File: src/rtl/if_stage.sv
// if_stage: instruction fetch with PC and IF/ID register, stall and redirect control.
// Optional FETCH_STATS_EN adds fetch_count/stall_count outputs.
module if_stage #(
  parameter logic [63:0] RESET_PC  = 64'h0,
  parameter logic [31:0] NOP_INSTR = 32'h00000013
) (
  input  logic        clk,
  input  logic        reset,
  input  logic        stall,
  input  logic        redirect_en,
  input  logic [63:0] redirect_pc,
  output logic [63:0] imem_addr,
  input  logic [31:0] imem_rdata,
  output logic [63:0] pc_current,
  output logic [63:0] ifid_pc,
  output logic [31:0] ifid_instr,
  output logic        ifid_valid
`ifdef FETCH_STATS_EN
  ,
  output logic [31:0] fetch_count,
  output logic [31:0] stall_count
`endif
);
  logic [63:0] pc_q, pc_d, ifid_pc_q, ifid_pc_d;
  logic [31:0] ifid_instr_q, ifid_instr_d;
  logic        ifid_valid_q, ifid_valid_d;
  // redirect flushes IF/ID and beats stall
  always_comb begin
    pc_d         = redirect_en ? {redirect_pc[63:2], 2'b00} : stall ? pc_q : pc_q + 64'd4;
    ifid_pc_d    = redirect_en ? 64'd0 : stall ? ifid_pc_q : pc_q;
    ifid_instr_d = redirect_en ? NOP_INSTR : stall ? ifid_instr_q : imem_rdata;
    ifid_valid_d = redirect_en ? 1'b0 : stall ? ifid_valid_q : 1'b1;
  end
  always_ff @(posedge clk) begin
    if (reset) begin
      pc_q         <= RESET_PC;
      ifid_pc_q    <= 64'd0;
      ifid_instr_q <= NOP_INSTR;
      ifid_valid_q <= 1'b0;
    end else begin
      pc_q         <= pc_d;
      ifid_pc_q    <= ifid_pc_d;
      ifid_instr_q <= ifid_instr_d;
      ifid_valid_q <= ifid_valid_d;
    end
  end
  assign imem_addr  = pc_q;
  assign pc_current = pc_q;
  assign ifid_pc    = ifid_pc_q;
  assign ifid_instr = ifid_instr_q;
  assign ifid_valid = ifid_valid_q;
`ifdef FETCH_STATS_EN
  logic [31:0] fetch_count_q, stall_count_q;
  logic        load, held;
  assign load = !redirect_en && !stall;
  assign held = !redirect_en && stall;
  always_ff @(posedge clk) begin
    if (reset) begin
      fetch_count_q <= 32'd0;
      stall_count_q <= 32'd0;
    end else begin
      fetch_count_q <= fetch_count_q + {31'd0, load};
      stall_count_q <= stall_count_q + {31'd0, held};
    end
  end
  assign fetch_count = fetch_count_q;
  assign stall_count = stall_count_q;
`endif
endmodule

File: config.mk
export PLATFORM = asap7
export DESIGN_NAME = if_stage
export DESIGN_NICKNAME = d
export VERILOG_FILES = /design/src/rtl/if_stage.sv
export SDC_FILE = /design/constraint.sdc
export NUM_CORES = 1
export LEC_CHECK = 0
export CAP_MARGIN = 25
export CORE_ASPECT_RATIO = 2
export CORE_UTILIZATION = 50
export CORNER = TC
export DETAILED_ROUTE_END_ITERATION = 10
export DONT_BUFFER_PORTS = 1
export GPL_TIMING_DRIVEN = 0
export MAX_ROUTING_LAYER = M5
export PLACE_DENSITY_LB_ADDON = 0.1
export SYNTH_ARGS = -nofsm -noshare
export SYNTH_HDL_FRONTEND = slang
export SYNTH_SLANG_ARGS = --single-unit
File: constraint.sdc
# times in ps, capacitances in fF
create_clock -name clk -period 460 [get_ports clk]
set_input_delay 23 -clock clk [delete_from_list [all_inputs] [get_ports clk]]
set_output_delay 23 -clock clk [all_outputs]
set_load 0.5 [all_outputs]
File: asap7_excerpts/config.mk
# From asap7/config.mk (excerpt)
# A value set with ?= is a default, which the design's own settings replace.
export DONT_USE_CELLS          = *x1p*_ASAP7* *xp*_ASAP7*
export DONT_USE_CELLS          += SDF* ICG*
export MIN_ROUTING_LAYER       ?= M2
export MIN_CLK_ROUTING_LAYER   ?= M4
export MAX_ROUTING_LAYER       ?= M7
File: asap7_excerpts/tech.lef
# From asap7/lef/asap7_tech_1x_201209.lef (excerpt)
LAYER M2
  TYPE ROUTING ;
  DIRECTION HORIZONTAL ;
  WIDTH 0.018 ;
  PITCH 0.045 0.036 ;
END M2
LAYER M3
  TYPE ROUTING ;
  DIRECTION VERTICAL ;
  PITCH 0.036 ;
  WIDTH 0.018 ;
END M3
LAYER M4
  TYPE ROUTING ;
  DIRECTION HORIZONTAL ;
  PITCH 0.048 ;
  WIDTH 0.024 ;
END M4
LAYER M5
  TYPE ROUTING ;
  DIRECTION VERTICAL ;
  PITCH 0.048 ;
  WIDTH 0.024 ;
END M5
LAYER M6
  TYPE ROUTING ;
  DIRECTION HORIZONTAL ;
  PITCH 0.064 ;
  WIDTH 0.032 ;
END M6
LAYER M7
  TYPE ROUTING ;
  DIRECTION VERTICAL ;
  PITCH 0.064 ;
  WIDTH 0.032 ;
  TYPE ROUTING ;
  DIRECTION VERTICAL ;
END M7
# From asap7/lef/asap7sc7p5t_28_R_1x_220121a.lef (excerpt)
SITE asap7sc7p5t
  CLASS CORE ;
  SIZE 0.054 BY 0.270 ;
END asap7sc7p5t
File: asap7_excerpts/setRC.tcl
# From asap7/setRC.tcl (excerpt)
# Resistance in kohm and capacitance in fF, per um of wire. Final timing uses extracted values instead.
set_layer_rc -layer M2 -resistance 4.62311E-02 -capacitance 1.84542E-01
set_layer_rc -layer M3 -resistance 3.63251E-02 -capacitance 1.53955E-01
set_layer_rc -layer M4 -resistance 2.03083E-02 -capacitance 1.89434E-01
set_layer_rc -layer M5 -resistance 1.93005E-02 -capacitance 1.71593E-01
set_layer_rc -layer M6 -resistance 1.18619E-02 -capacitance 1.76146E-01
set_layer_rc -layer M7 -resistance 1.25311E-02 -capacitance 1.47030E-01
set_wire_rc -signal -resistance 3.23151E-02 -capacitance 1.73323E-01
set_wire_rc -clock -resistance 5.13971E-02 -capacitance 1.44549E-01
File: asap7_excerpts/cells.lib
/* An excerpt, not the whole library; the values are those that the flow read. It holds, for a
   selection of cell families, the type with the most total area after synthesis of the first run.
   It also covers part of the worst setup path after synthesis of the first run. Some of that path's
   arcs have their delay table, with only the index points near the path's slews and loads. Where
   several tables fit an arc's edges, the slowest sets its delay; tables that set no delay on this
   path are left out. All files have the units and conditions of the first. Everything else is left
   out. */
/* asap7/lib/NLDM/asap7sc7p5t_AO_RVT_TT_nldm_211120.lib.gz */
library (asap7sc7p5t_AO_RVT_TT_nldm_211120) {
  delay_model : table_lookup;
  capacitive_load_unit (1,ff);
  leakage_power_unit : "1pW";
  time_unit : "1ps";
  voltage_unit : "1V";
  input_threshold_pct_fall : 50;
  input_threshold_pct_rise : 50;
  nom_temperature : 25;
  nom_voltage : 0.7;
  output_threshold_pct_fall : 50;
  output_threshold_pct_rise : 50;
  slew_lower_threshold_pct_fall : 10;
  slew_lower_threshold_pct_rise : 10;
  slew_upper_threshold_pct_fall : 90;
  slew_upper_threshold_pct_rise : 90;
  operating_conditions (PVT_0P7V_25C) {
    process : 1;
    temperature : 25;
    voltage : 0.7;
  }
  lu_table_template (delay_template_7x7_x1) {
    variable_1 : input_net_transition;
    variable_2 : total_output_net_capacitance;
  }
  cell (AO32x1_ASAP7_75t_R) {
    area : 0.11664;
    pin (Y) {
      direction : output;
      function : "(A1 * A2 * A3) + (B1 * B2)";
      timing () {
        related_pin : "A2";
        timing_sense : positive_unate;
        timing_type : combinational;
        when : "(A1 * A3 * B1 * !B2)";
        cell_fall (delay_template_7x7_x1) {
          index_1 ("5, 10");
          index_2 ("0.72, 1.44, 2.88");
          values ( \
            "27.9101, 31.3193, 37.0162", \
            "29.265, 32.6726, 38.382" \
          );
        }
      }
    }
    pin (A1) {
      direction : input;
      capacitance : 0.502399;
      rise_capacitance : 0.498511;
      fall_capacitance : 0.502399;
    }
    pin (A2) {
      direction : input;
      capacitance : 0.416872;
      rise_capacitance : 0.416872;
      fall_capacitance : 0.413182;
    }
    pin (A3) {
      direction : input;
      capacitance : 0.465327;
      rise_capacitance : 0.465327;
      fall_capacitance : 0.461051;
    }
    pin (B1) {
      direction : input;
      capacitance : 0.443051;
      rise_capacitance : 0.443051;
      fall_capacitance : 0.443037;
    }
    pin (B2) {
      direction : input;
      capacitance : 0.401133;
      rise_capacitance : 0.401133;
      fall_capacitance : 0.395474;
    }
  }
}
/* asap7/lib/NLDM/asap7sc7p5t_INVBUF_RVT_TT_nldm_220122.lib.gz */
library (asap7sc7p5t_INVBUF_RVT_TT_nldm_211120) {
  cell (BUFx2_ASAP7_75t_R) {
    area : 0.0729;
    leakage_power () {
      value : 136.426;
    }
    pin (Y) {
      direction : output;
      function : "A";
    }
    pin (A) {
      direction : input;
      capacitance : 0.534279;
      rise_capacitance : 0.534279;
      fall_capacitance : 0.53423;
    }
  }
}
/* asap7/lib/NLDM/asap7sc7p5t_OA_RVT_TT_nldm_211120.lib.gz */
library (asap7sc7p5t_OA_RVT_TT_nldm_211120) {
  cell (OA211x2_ASAP7_75t_R) {
    area : 0.11664;
    leakage_power () {
      value : 158.446;
    }
    pin (Y) {
      direction : output;
      function : "(A1 * B * C) + (A2 * B * C)";
    }
    pin (A1) {
      direction : input;
      capacitance : 0.488092;
      rise_capacitance : 0.483123;
      fall_capacitance : 0.488092;
    }
    pin (A2) {
      direction : input;
      capacitance : 0.516908;
      rise_capacitance : 0.516651;
      fall_capacitance : 0.516908;
    }
    pin (B) {
      direction : input;
      capacitance : 0.393812;
      rise_capacitance : 0.393812;
      fall_capacitance : 0.387549;
    }
    pin (C) {
      direction : input;
      capacitance : 0.404454;
      rise_capacitance : 0.404454;
      fall_capacitance : 0.395856;
    }
  }
}
/* asap7/lib/NLDM/asap7sc7p5t_SEQ_RVT_TT_nldm_220123.lib */
library (asap7sc7p5t_SEQ_RVT_TT_nldm_220123) {
  lu_table_template (delay_template_7x7) {
    variable_1 : input_net_transition;
    variable_2 : total_output_net_capacitance;
  }
  cell (DFFHQNx1_ASAP7_75t_R) {
    area : 0.2916;
    leakage_power () {
      value : 229.737;
    }
    pin (QN) {
      direction : output;
      function : "IQN";
      timing () {
        related_pin : "CLK";
        timing_sense : non_unate;
        timing_type : rising_edge;
        cell_fall (delay_template_7x7) {
          index_1 ("5, 10");
          index_2 ("2.88, 5.76");
          values ( \
            "58.9449, 71.3712", \
            "60.6831, 73.1098" \
          );
        }
      }
    }
    pin (CLK) {
      direction : input;
      capacitance : 0.474736;
      rise_capacitance : 0.474467;
      fall_capacitance : 0.474736;
    }
    pin (D) {
      direction : input;
      capacitance : 0.558822;
      rise_capacitance : 0.558822;
      fall_capacitance : 0.555706;
    }
    ff (IQN,IQNN) {
      clocked_on : "CLK";
      next_state : "!D";
    }
  }
}
/* asap7/lib/NLDM/asap7sc7p5t_SIMPLE_RVT_TT_nldm_211120.lib.gz */
library (asap7sc7p5t_SIMPLE_RVT_TT_nldm_211120) {
  lu_table_template (delay_template_7x7_x1) {
    variable_1 : input_net_transition;
    variable_2 : total_output_net_capacitance;
  }
  cell (NAND2x1_ASAP7_75t_R) {
    area : 0.08748;
    leakage_power () {
      value : 91.2355;
    }
    pin (Y) {
      direction : output;
      function : "(!A) + (!B)";
    }
    pin (A) {
      direction : input;
      capacitance : 0.990183;
      rise_capacitance : 0.990183;
      fall_capacitance : 0.953971;
    }
    pin (B) {
      direction : input;
      capacitance : 0.990331;
      rise_capacitance : 0.988843;
      fall_capacitance : 0.990331;
    }
  }
  cell (OR2x2_ASAP7_75t_R) {
    area : 0.08748;
    pin (Y) {
      direction : output;
      function : "(A) + (B)";
      timing () {
        related_pin : "A";
        timing_sense : positive_unate;
        timing_type : combinational;
        cell_fall (delay_template_7x7_x1) {
          index_1 ("10, 20, 40");
          index_2 ("1.44, 2.88");
          values ( \
            "24.6665, 28.09", \
            "27.2694, 30.695", \
            "31.9169, 35.3714" \
          );
        }
      }
    }
    pin (A) {
      direction : input;
      capacitance : 0.506717;
      rise_capacitance : 0.495458;
      fall_capacitance : 0.506717;
    }
    pin (B) {
      direction : input;
      capacitance : 0.520764;
      rise_capacitance : 0.520764;
      fall_capacitance : 0.519559;
    }
  }
  cell (OR3x1_ASAP7_75t_R) {
    area : 0.08748;
    pin (Y) {
      direction : output;
      function : "(A) + (B) + (C)";
      timing () {
        related_pin : "B";
        timing_sense : positive_unate;
        timing_type : combinational;
        cell_fall (delay_template_7x7_x1) {
          index_1 ("10, 20, 40");
          index_2 ("2.88, 5.76, 11.52");
          values ( \
            "38.094, 48.3869, 67.5059", \
            "40.4876, 50.7821, 69.9154", \
            "45.0603, 55.3883, 74.5117" \
          );
        }
      }
    }
    pin (A) {
      direction : input;
      capacitance : 0.591509;
      rise_capacitance : 0.591509;
      fall_capacitance : 0.589412;
    }
    pin (B) {
      direction : input;
      capacitance : 0.553062;
      rise_capacitance : 0.541743;
      fall_capacitance : 0.553062;
    }
    pin (C) {
      direction : input;
      capacitance : 0.553348;
      rise_capacitance : 0.540973;
      fall_capacitance : 0.553348;
    }
  }
  cell (OR4x1_ASAP7_75t_R) {
    area : 0.10206;
    pin (Y) {
      direction : output;
      function : "(A) + (B) + (C) + (D)";
      timing () {
        related_pin : "A";
        timing_sense : positive_unate;
        timing_type : combinational;
        cell_fall (delay_template_7x7_x1) {
          index_1 ("40, 80");
          index_2 ("0.72, 1.44, 2.88");
          values ( \
            "40.6072, 44.657, 51.1899", \
            "49.3428, 53.5045, 60.4767" \
          );
        }
      }
    }
    pin (A) {
      direction : input;
      capacitance : 0.596175;
      rise_capacitance : 0.596175;
      fall_capacitance : 0.592498;
    }
    pin (B) {
      direction : input;
      capacitance : 0.551855;
      rise_capacitance : 0.541074;
      fall_capacitance : 0.551855;
    }
    pin (C) {
      direction : input;
      capacitance : 0.547777;
      rise_capacitance : 0.537029;
      fall_capacitance : 0.547777;
    }
    pin (D) {
      direction : input;
      capacitance : 0.567232;
      rise_capacitance : 0.554792;
      fall_capacitance : 0.567232;
    }
  }
  cell (OR5x1_ASAP7_75t_R) {
    area : 0.11664;
    pin (Y) {
      direction : output;
      function : "(A) + (B) + (C) + (D) + (E)";
      timing () {
        related_pin : "C";
        timing_sense : positive_unate;
        timing_type : combinational;
        cell_fall (delay_template_7x7_x1) {
          index_1 ("20, 40, 80");
          index_2 ("1.44, 2.88");
          values ( \
            "50.6988, 57.9767", \
            "54.5835, 61.8386", \
            "61.1034, 68.5777" \
          );
        }
      }
      timing () {
        related_pin : "E";
        timing_sense : positive_unate;
        timing_type : combinational;
        cell_fall (delay_template_7x7_x1) {
          index_1 ("20, 40, 80");
          index_2 ("1.44, 2.88, 5.76");
          values ( \
            "52.9409, 60.2208, 72.0801", \
            "56.1852, 63.4548, 75.3126", \
            "61.1164, 68.4875, 80.4544" \
          );
        }
      }
    }
    pin (A) {
      direction : input;
      capacitance : 0.516661;
      rise_capacitance : 0.516661;
      fall_capacitance : 0.515297;
    }
    pin (B) {
      direction : input;
      capacitance : 0.469667;
      rise_capacitance : 0.458156;
      fall_capacitance : 0.469667;
    }
    pin (C) {
      direction : input;
      capacitance : 0.468006;
      rise_capacitance : 0.456165;
      fall_capacitance : 0.468006;
    }
    pin (D) {
      direction : input;
      capacitance : 0.468636;
      rise_capacitance : 0.457041;
      fall_capacitance : 0.468636;
    }
    pin (E) {
      direction : input;
      capacitance : 0.505944;
      rise_capacitance : 0.493509;
      fall_capacitance : 0.505944;
    }
  }
}
Yosys cells after proc, flatten, opt, wreduce, memory -nomap -nowiden
Cells that the tools add are included.
- $add $sub $neg: 1
- eq/ne operators: 1
- muxes and demuxes: 2
- reductions and logical operators: 1
- operators with widths (operator ; number):
    64-bit 2-to-1 mux ; 2
    64-bit by 3-bit adder with 64-bit output (second input constant) ; 1
    2-bit by 1-bit inequality test with 1-bit output (second input constant) ; 1
    2-bit OR reduction ; 1
- register bits after elaboration: 161
- input bits: 100
- output and inout bits: 225
- logic and storage cells: 10

Longest topological paths before layout
Gate-level depths: netlist of the first run.
- depth after elaboration: 3
- mapped depth: 8
- mapped depth without buffers: 6

Worst setup path after synthesis of the first run
OpenSTA, ideal clock, no wires.
- path type: register to register
- from: register pc_q[2] (netlist: imem_addr[2])
- to: register pc_q[59] (netlist: imem_addr[59])
- setup time: 6.3 ps
- data arrival time: 330.5 ps
- data required time: 453.7 ps
- path slack: 123.2 ps
- stages on the path, launching flop included: 7
- buffers on the path: 0
- period minus slack after synthesis: 336.8 ps
- cells stage by stage: DFFHQNx1 > OR4x1 > OR3x1 > OR5x1 > OR5x1 > OR2x2 > AO32x1
- word-level cells in the longest chain between the ends: 3
- ends and longest elaborated chain (what ; RTL line ; source):
    start, declared ; 24 ; logic [63:0] pc_q, pc_d, ifid_pc_q, ifid_pc_d;
    start signal, assigned ; 41 ; pc_q <= pc_d;
    64-bit by 3-bit adder with 64-bit output ; 29 ; pc_d = redirect_en ? {redirect_pc[63:2], 2'b00} : stall ? pc_q : pc_q + 64'd4;
    64-bit 2-to-1 mux (2 in a row) ; 29 ;
No other way between the ends. The select of a mux whose other input is x is not followed.
A chain may end at the register's enable or synchronous reset.

Final worst setup path of the first run
Same ends and word-level chain as after synthesis.

The excerpt's cells in the synthesized netlist of the first run
- cells by type (library cell ; number ; area (um2)):
    DFFHQNx1 ; 157 ; 45.781
    OA211x2 ; 94 ; 10.964
    BUFx2 ; 135 ; 9.842
    NAND2x1 ; 99 ; 8.661
    OR4x1 ; 54 ; 5.511
    OR2x2 ; 49 ; 4.287
    OR3x1 ; 42 ; 3.674
    AO32x1 ; 29 ; 3.383
    OR5x1 ; 15 ; 1.750
    types not in the excerpt (19) ; 344 ; 25.136
    all cells ; 1018 ; 118.987

Worst setup path after synthesis of the first run, arc by arc
OpenSTA, ideal clock, no wires.
- path type: register to register
- launch clock arrival: 0.0 ps
- arc by arc (library cell ; arc ; edge in and out ; input transition (ps) ; fanout ; load capacitance (fF) ; cell delay (ps)):
    DFFHQNx1 ; CLK->QN ; rise->fall ; 0.0 ; 6 ; 3.80 ; 61.2
    OR4x1 ; A->Y ; fall->fall ; 40.8 ; 2 ; 1.11 ; 43.0
    OR3x1 ; B->Y ; fall->fall ; 17.1 ; 9 ; 4.81 ; 46.7
    OR5x1 ; C->Y ; fall->fall ; 38.4 ; 4 ; 2.84 ; 61.4
    OR5x1 ; E->Y ; fall->fall ; 31.3 ; 4 ; 3.01 ; 62.6
    OR2x2 ; A->Y ; fall->fall ; 32.5 ; 1 ; 0.41 ; 27.7
    AO32x1 ; A2->Y ; fall->fall ; 8.2 ; 1 ; 0.56 ; 28.0
- data arrival time: 330.5 ps
- data required time: 453.7 ps
- path slack: 123.2 ps

==> results of run 1 <==
-- layout by cell type, fill, tap and decap left out --
| cell | synthesis | final |
|---|---|---|
| AOI21x1 | 5 | 5 |
| AO221x1 | 3 | 3 |
| BUFx24 | 0 | 2 |
| AO21x1 | 51 | 51 |
| OA22x2 | 1 | 1 |
| INVx3 | 0 | 4 |
| NOR3x1 | 1 | 1 |
| BUFx8 | 0 | 1 |
| NAND2x1 | 99 | 99 |
| OA211x2 | 94 | 94 |
| BUFx2 | 135 | 385 |
| OR4x1 | 54 | 54 |
| BUFx10 | 0 | 3 |
| AND3x1 | 45 | 45 |
| OAI21x1 | 10 | 10 |
| AND2x2 | 24 | 24 |
| AO22x1 | 4 | 4 |
| OA21x2 | 14 | 14 |
| OR2x2 | 49 | 49 |
| BUFx16f | 0 | 16 |
| AOI211x1 | 1 | 1 |
| AND4x1 | 1 | 1 |
| NOR2x1 | 10 | 10 |
| BUFx3 | 1 | 1 |
| OAI22x1 | 1 | 1 |
| TIELOx1 | 1 | 6 |
| OR5x1 | 15 | 15 |
| INVx1 | 160 | 160 |
| XOR2x2 | 1 | 1 |
| DFFHQNx1 | 157 | 157 |
| OR3x1 | 42 | 42 |
| XNOR2x2 | 10 | 10 |
| BUFx4f | 0 | 1 |
| AO32x1 | 29 | 29 |
| INVx5 | 0 | 2 |
-- area by class of cell --
type,count,area (sq um)
Fill cell,1373,84.9
Multi-Input combinational cell,564,56.2
Sequential cell,157,45.8
Timing Repair Buffer,248,18.1
Buffer,136,9.93
Clock buffer,25,7.06
Inverter,160,7.00
Tap cell,160,4.67
Clock inverter,6,0.496
Tie cell,6,0.262
-- through the flow --
step | total power [mW] | instances
6_report | 1.12 | 1462
5_1_grt | 1.14 | 1462
4_1_cts | 1.12 | 1458
3_5_place_dp | 0.578 | 1183
3_3_place_gp | 0.577 | 1183
2_1_floorplan | 0.557 | 1023
-- what timing repair did --
| item | in CTS | in global routing |
|---|---|---|
| gates resized for setup | 0 | 0 |
| hold endpoints to repair | 94 | 4 |
| endpoints found under the setup margin | 0 | 0 |
| setup buffers | 0 | 0 |
| hold buffers | 244 | 4 |
-- sequential cells by signal, summed over array words and instances (netlist names) --
signal / flops
ifid_instr: 32
ifid_pc: 62
ifid_valid: 1
imem_addr: 62
-- worst paths after layout --
kind / cells after the start / endpoint / from
max: 7 / imem_addr[59] / imem_addr[2]
min: 4 / imem_addr[34] / redirect_pc[34]
max reg2reg: 7 / imem_addr[59] / imem_addr[2]
min reg2reg: 2 / ifid_valid / ifid_valid
-- metal layers --
metal  share of wire  vias up
M4             0.095      214
M5             0.060        0
M2              0.30     5541
M6                 0        0
M3              0.54      738
M1                 -     3926
M7                 0        -
-- cell families (layout without fill, tap and decap cells) --
group	count (synthesis)	count (layout)	share of synthesized area
buffers and inverters	296	575	0.142
AOI/OAI and AO/OA	213	213	0.197
other	1	6	0.000368
and+or+nand+nor	340	340	0.261
xor gates and xnor gates	11	11	0.0148
DFF	157	157	0.385
-- worst register-to-register path: stages, from the launching register on --
cell,delay (ps)
DFFHQNx1,69
OR4x1,49
OR3x1,54
OR5x1,73
OR5x1,71
OR2x2,32
AO32x1,29
BUFx2,19
-- where the power goes --
group,internal [mW],switching (mW),total (mW),leakage (nW)
combinational,0.0849,0.0730,0.158,87.9
sequential,0.429,0.0199,0.449,35.1
clock,0.330,0.181,0.511,11.6
==> metrics.txt, run 1 <==
die height=23.8 microns; Hold Vio Cnt, Final=0; PD cells=7480 mW/mm^2; total length of routed wires=3610 microns; violation count after the first detailed-route iteration=220; Routed M2 length=1090 microns; worst path required time=534 ps; WHS=2.16 ps; Slew Limit Headroom=0.710; most used routing layer=M3; Core ar.=234 sq um; number of global-route vias before repair=10200; M3 global-route usage=0.327; Final ANT Viol Nets=0; DR DRC count=0; Crit. End Element=register; Worst EP arrival=481 ps; M4 Routed Length=342 microns; Worst Tran Pin Value=92.7 ps; # nets final=1390; FF-to-FF setup slack=53 ps; number of buffers and inverters on the critical path=1; worst skew pair latency=87 ps; Crit path top cell by count=OR5x1; Leak=135 nW; GR Layer Usage M2=0.244; Cell Area, Synth=119 sq um; Final period util=0.884; CTS tree=built; vias per cell=7.13; Root Driver=BUFx8; drt pass-1 iters=4; Initial Util=0.508; Final Worst Setup Slack=53.2 ps; Final Cell Area=150 sq um; gpl congestion=0.662; clk slew on worst S/H paths=13 ps; Routed M3 length=1960 microns; CP max-delay cell=OR5x1; Yosys cell types=28; vias=10400; I/O pin total=325; gate count after technology mapping=1018; Async SR Flop Fraction=0; P&R area growth vs syn=25.6%; DP Area=124 sq um; Synth Area per Inst=0.117 sq um; Tmin final=407 ps; status=completed; largest net degree at the start of global routing=17; number of port buffers=0; Layout Skew=13.4 ps; total CTS buffers=17; Yosys top cell area share=0.385; post-synthesis sequential area ratio=0.385; post-synth top area cell=DFFHQNx1; Layout Utilization=0.638; synthesized flop and latch total=157; GRT Util Overall=0.182; top cell family by delay on the critical path=simple AND/OR/NAND/NOR gates; setup violators final=0; Max Slew Vio Count=0; Post-synth top cells=INVx1 (160), DFFHQNx1 (157), BUFx2 (135), NAND2x1 (99), OA211x2 (94); Max H-tree Level=4; drt wl/cell=2.47 microns; ANT cells=0; critical path class=register to register; row count=80; crit path max fanout=9; clock sink count=157; Critical Path Max Stage Delay=72 ps; GR Util M4=0.0473; Die ar.=307 sq um; final setup TNS=0 ps; CTS Buffer Depth=2; CP Launch Type=register; largest cells by area after synthesis=DFFHQNx1 (38%), OA211x2 (9.2%), BUFx2 (8.3%); Die Wd=12.9 microns; most common cell in the netlist=INVx1; Setup WS pre-CTS=84.5 ps; Max IR drop VDD=7.10 mV; Post-synth top flop=DFFHQNx1; unrepaired setup endpoints after global routing=false; global route overflow=0; first-pass GRT wire length=5290 microns; synthesis warning total=1; Max Cap Violations=0; layout cell share with drive strength beyond 1=0.467; Worst Hold Class=primary input to register; CP Cell Sequence=OR4x1 -> OR3x1 -> OR5x1 -> OR5x1 -> OR2x2 -> AO32x1 -> BUFx2; Max Fclk=2460 MHz; dpl hpwl=2740 microns
No activity file was read; power rests on OpenSTA's default activity.
==> run 2: changes to the inputs <==
--- a/config.mk
+++ b/config.mk
@@ -5,12 +5,13 @@
 export SDC_FILE = /design/constraint.sdc
 export NUM_CORES = 1
 export LEC_CHECK = 0
+export BUFFER_PORTS_ARGS = -buffer_cell BUFx2_ASAP7_75t_R
 export CAP_MARGIN = 25
 export CORE_ASPECT_RATIO = 2
 export CORE_UTILIZATION = 50
 export CORNER = TC
+export CTS_BUF_LIST = BUFx16f_ASAP7_75t_R
 export DETAILED_ROUTE_END_ITERATION = 10
-export DONT_BUFFER_PORTS = 1
 export GPL_TIMING_DRIVEN = 0
 export MAX_ROUTING_LAYER = M5
 export PLACE_DENSITY_LB_ADDON = 0.1
==> run 2 against run 1 <==
Against the previous run:
- worst hold slack gained 0.083 ps
- worst setup slack gained 26 ps
- power shrank 3.7%
- sequential cell count is the same
- clock power shrank 10%
==> metrics.txt, run 2 (synthesis results as in run 1) <==
status=completed; Max Cap Violations=0; I/O pin total=325; worst skew pair latency=62 ps; Hold Path Origin=redirect_pc[54]; setup violators final=0; worst r2r src=imem_addr[2]; sequential share of power=0.418; first-pass GRT wire length=5280 microns; Layout Skew=6.66 ps; row count=80; Die ar.=307 sq um; PD cells=6860 mW/mm^2; Setup Buffers After CTS=0; Register Area=45.8 sq um; crit path max fanout=9; Core ar.=234 sq um; Initial Util=0.508; CTS tree=built; Max Slew Vio Count=0; DR DRC count=0; clock sink count=157; most frequent cells in the layout=BUFx2 (496), INVx1 (162), DFFHQNx1 (157); Worst Tran Pin Value=92.3 ps; total length of routed wires=3550 microns; fill cell count=1339; Crit. End Element=register; total CTS buffers=17; Final Worst Setup Slack=78.8 ps; Final ANT Viol Nets=0; Root Driver=BUFx16f; most common cell after layout, fill and taps aside=BUFx2; FF-to-FF setup slack=79 ps; gpl congestion=0.664; Clock power frac=0.427; combinational group share of total power=0.156; GRT Util Overall=0.180; Pint=0.800 mW; Worst EP arrival=435 ps; area of the multi-input gates=56.2 sq um; Reg2Reg Depth=6; P&R area growth vs syn=31.9%; violation count after the first detailed-route iteration=216; Sw Pwr=0.276 mW; largest net degree at the start of global routing=17; global route overflow=0; number of port buffers=313; Setup WS pre-CTS=86.2 ps; drt wl/cell=2.25 microns; worst path required time=514 ps; Final period util=0.829; CP Launch Type=register; unrepaired setup endpoints after global routing=false; RR Endpoint=imem_addr[59]; clk slew on worst S/H paths=12 ps; Resized cells post-CTS=0; Die Wd=12.9 microns; Max Fclk=2620 MHz; Max IR drop VDD=4.61 mV; dpl hpwl=2840 microns; number of global-route vias before repair=10200; vias=10600; die height=23.8 microns; Hold EP=imem_addr[54]; Tmin final=381 ps; Switching Share=0.257; Final Power=1.08 mW; Slew Limit Headroom=0.712; # nets final=1503; layout cell share with drive strength beyond 1=0.508; CTS Buffer Depth=2; vias per cell=6.72; Worst Hold Class=primary input to register; WHS Path Cells=3; ANT cells=0; drt pass-1 iters=4; Max H-tree Level=4; Hold Vio Cnt, Final=0; critical path class=register to register; final setup TNS=0 ps; Leak=146 nW
-- run 2: cell types whose count changed in the layout (fill, tap and decap cells not counted), sizes merged --
cell	change
BUF	+106
INV	+7
-- run 2: layer usage --
layer  vias to the layer above  global-route usage  routed length, microns
M6                           0                   -                       0
M4                         212              0.0446                     318
M3                         737               0.311                    1890
M7                           -                   -                       0
M2                        5480               0.249                    1090
M1                        4152                   -                       -
M5                           0              0.0638                     252
-- run 2: timing repair --
| action | CTS | global route |
|---|---|---|
| endpoints found under the setup margin | 0 | 0 |
| hold buffers | 47 | 1 |
| hold endpoints to repair | 41 | 1 |
-- run 2: area by class of cell --
cell class	count	share of cell area
plain buffers	136	0.0633
clock buffers	18	0.0368
clock inverters	13	0.00595
inverters	160	0.0446
multi-input cells	564	0.358
flip-flops and latches	157	0.292
well taps	160	0.0297
tie cells	6	0.00167
repair buffers	361	0.168
-- run 2: metrics by stage --
| step | instances | instance area, sq um | hold slack, ps | utilization |
|---|---|---|---|---|
| after floorplan | 1023 | 119 | 28.2 | - |
| after global placement | 1496 | 147 | 46.5 | 0.626 |
| after detailed placement | 1496 | 147 | 47.1 | 0.626 |
| after CTS | 1574 | 157 | 0.0706 | 0.669 |
| after global routing | 1575 | 157 | 0.0486 | 0.669 |
| final | 1575 | 157 | 2.24 | 0.669 |
-- run 2: critical path: stages, from the launching register on --
cell and delay [ps]:
DFFHQNx1 68, OR4x1 49, OR3x1 53, OR5x1 71, OR5x1 72, OR2x2 31, AO32x1 28
-- run 2: worst max path at each step --
stage            startpoint  slack [ps]            end
2_1_floorplan  imem_addr[2]         123  imem_addr[59]
3_3_place_gp   imem_addr[2]          86  imem_addr[59]
3_5_place_dp   imem_addr[2]          86  imem_addr[59]
4_1_cts        imem_addr[2]          79  imem_addr[59]
5_1_grt        imem_addr[2]          73  imem_addr[59]
6_report       imem_addr[2]          79  imem_addr[59]
-- run 2: power groups by stage --
stage | combinational (mW) | clock, mW | sequential, mW
detailed placement | 0.161 | 0 | 0.459
CTS | 0.169 | 0.460 | 0.449
global placement | 0.160 | 0 | 0.459
finish | 0.168 | 0.459 | 0.449
global route | 0.177 | 0.472 | 0.450
floorplan | 0.101 | 0 | 0.456
==> run 3: changes to the inputs <==
--- a/config.mk
+++ b/config.mk
@@ -8,7 +8,7 @@
 export BUFFER_PORTS_ARGS = -buffer_cell BUFx2_ASAP7_75t_R
 export CAP_MARGIN = 25
 export CORE_ASPECT_RATIO = 2
-export CORE_UTILIZATION = 50
+export CORE_UTILIZATION = 47
 export CORNER = TC
 export CTS_BUF_LIST = BUFx16f_ASAP7_75t_R
 export DETAILED_ROUTE_END_ITERATION = 10
==> constraint.sdc (replaced) <==
# times in ps, capacitances in fF
create_clock -name clk -period 325 [get_ports clk]
set_input_delay 16.25 -clock clk [delete_from_list [all_inputs] [get_ports clk]]
set_output_delay 16.25 -clock clk [all_outputs]
set_load 0.5 [all_outputs]
==> run 3 against run 2 <==
Against the previous run:
- the flow now finishes with violations (setup timing)
- via count grew 5.5%
- final area grew 4.6%
- critical path depth grew 2
- sequential share of layout area shrank 1.3 points
- wire length grew 2.2%
- sequential cell count is the same
- largest power group unchanged
- maximum frequency grew 12%
- highest routed layer unchanged
- power grew 48%
- first-iteration DRC count shrank 13%
==> metrics.txt, run 3 (synthesis results as in run 1) <==
status=finished, violations left; failing checks=setup timing; ANT cells=0; WHS=4.04 ps; largest net degree at the start of global routing=17; DP Cell Count=1502; Leak=160 nW; number of port buffers=313; fin cells=1650; global route overflow=0; die height=24.5 microns; worst path required time=369 ps; dpl hpwl=2740 microns; row count=83; M4 Routed Length=392 microns; final setup TNS=-125 ps; violation count after the first detailed-route iteration=187; Root Driver=BUFx16f; vias=11200; total CTS buffers=17; CP max-delay cell=DFFHQNx1; Final Cell Area=164 sq um; CTS Buffer Depth=2; DR DRC count=0; Routed M3 length=1730 microns; # nets final=1572; Crit. End Element=register; number of global-route vias before repair=10400; Tmin final=340 ps; Final Worst Setup Slack=-14.9 ps; Final period util=1.05; Max Fclk=2940 MHz; GRT Util Overall=0.172; Critical Path Max Stage Delay=54 ps; drt pass-1 iters=4; most frequent cells in the layout=BUFx2 (510), INVx1 (161), DFFHQNx1 (153); Max H-tree Level=4; layout cell share with drive strength beyond 1=0.537; crit path max fanout=6; Layout Skew=10.2 ps; CP Launch Type=register; Final Power=1.59 mW; Max IR drop VDD=10.8 mV; Max Slew Vio Count=0; worst skew pair latency=64 ps; total length of routed wires=3620 microns; gpl congestion=0.644; Hold Vio Cnt, Final=0; drt wl/cell=2.20 microns; Max Cap Violations=0; critical path class=register to register; Worst Hold Class=primary input to register; Slew Limit Headroom=0.703; Worst Tran Pin Value=94.9 ps; Die Wd=13.3 microns; Initial Util=0.475; Top Metal Used=M5; I/O pin total=325; most common cell after layout, fill and taps aside=BUFx2; Final ANT Viol Nets=0; unrepaired setup endpoints after global routing=true; CP Cell Sequence=OR4x1 -> OR3x2 -> BUFx6f -> BUFx6f -> OR4x1 -> OR3x1 -> NAND2x1 -> AO22x1; P&R area growth vs syn=37.9%; setup violators final=19; Routed M2 length=1350 microns; Die ar.=325 sq um; DP Area=147 sq um; Core ar.=250 sq um; PD cells=9690 mW/mm^2; Worst EP arrival=384 ps; first-pass GRT wire length=5370 microns; vias per cell=6.77; CTS tree=built; clk slew on worst S/H paths=12 ps; clock sink count=157
==> run 3: changes by cell type in the layout (fill, tap and decap cells not counted), moves of 2 or more <==
cell,change
BUFx16f,+3
BUFx2,+14
BUFx3,+47
BUFx6f,+8
DFFHQNx1,-4
DFFHQNx2,+4
INVx5,-2
OR3x1,-2
OR3x2,+2
==> run 3: metal layers <==
layer  track usage  vias up
M1               -     4290
M2           0.289     5827
M3           0.269      890
M4          0.0474      161
M5          0.0391        0
M6               -        0
M7               -        -
==> run 3: per-stage QoR <==
stage / util / setup slack, ps
finish: 0.655 / -14.9
global route: 0.655 / -18.0
CTS: 0.648 / -10.2
detailed placement: 0.586 / -33.0
global placement: 0.586 / -33.2
floorplan: - / -3.82
==> run 3: final cells by class <==
cell class | count | area (sq um)
fill | 1450 | 86.4
multi-input combinational | 564 | 56.3
sequential | 157 | 45.8
timing repair buffer | 431 | 32.5
buffer | 135 | 10.0
inverter | 160 | 7.00
clock buffer | 21 | 6.74
tap | 166 | 4.84
clock inverter | 10 | 0.627
tie | 6 | 0.262
==> run 3: path summary, 6_finish.rpt <==
kind                                 startpoint             to  slack [ps]  cells after the start
worst max-delay path               imem_addr[3]  imem_addr[56]         -15                      8
worst min-delay path            redirect_pc[26]  imem_addr[26]           4                      3
worst max register to register     imem_addr[3]  imem_addr[56]         -15                      8
worst min register to register       ifid_valid     ifid_valid          68                      2
==> run 3: report_power, final <==
| part | switching [mW] | internal (mW) |
|---|---|---|
| Sequential | 0.0246 | 0.608 |
| Clock | 0.255 | 0.448 |
| Combinational | 0.112 | 0.142 |
==> run 3: critical path: cells and delay by family (launching register included) <==
family,cells,cell delay [ps]
flip-flops,1,54
AO/OA/AOI/OAI,1,24
AND/OR/NAND/NOR,5,197
buffers and inverters,2,43
==> run 3: timing repair <==
item | 4_1_cts | 5_1_grt
hold buffers | 66 | 0
setup buffers | 33 | 19
hold endpoints to repair | 59 | 0
pin swaps | 20 | 25
setup endpoints to repair | 33 | 31
resized for setup | 8 | 13
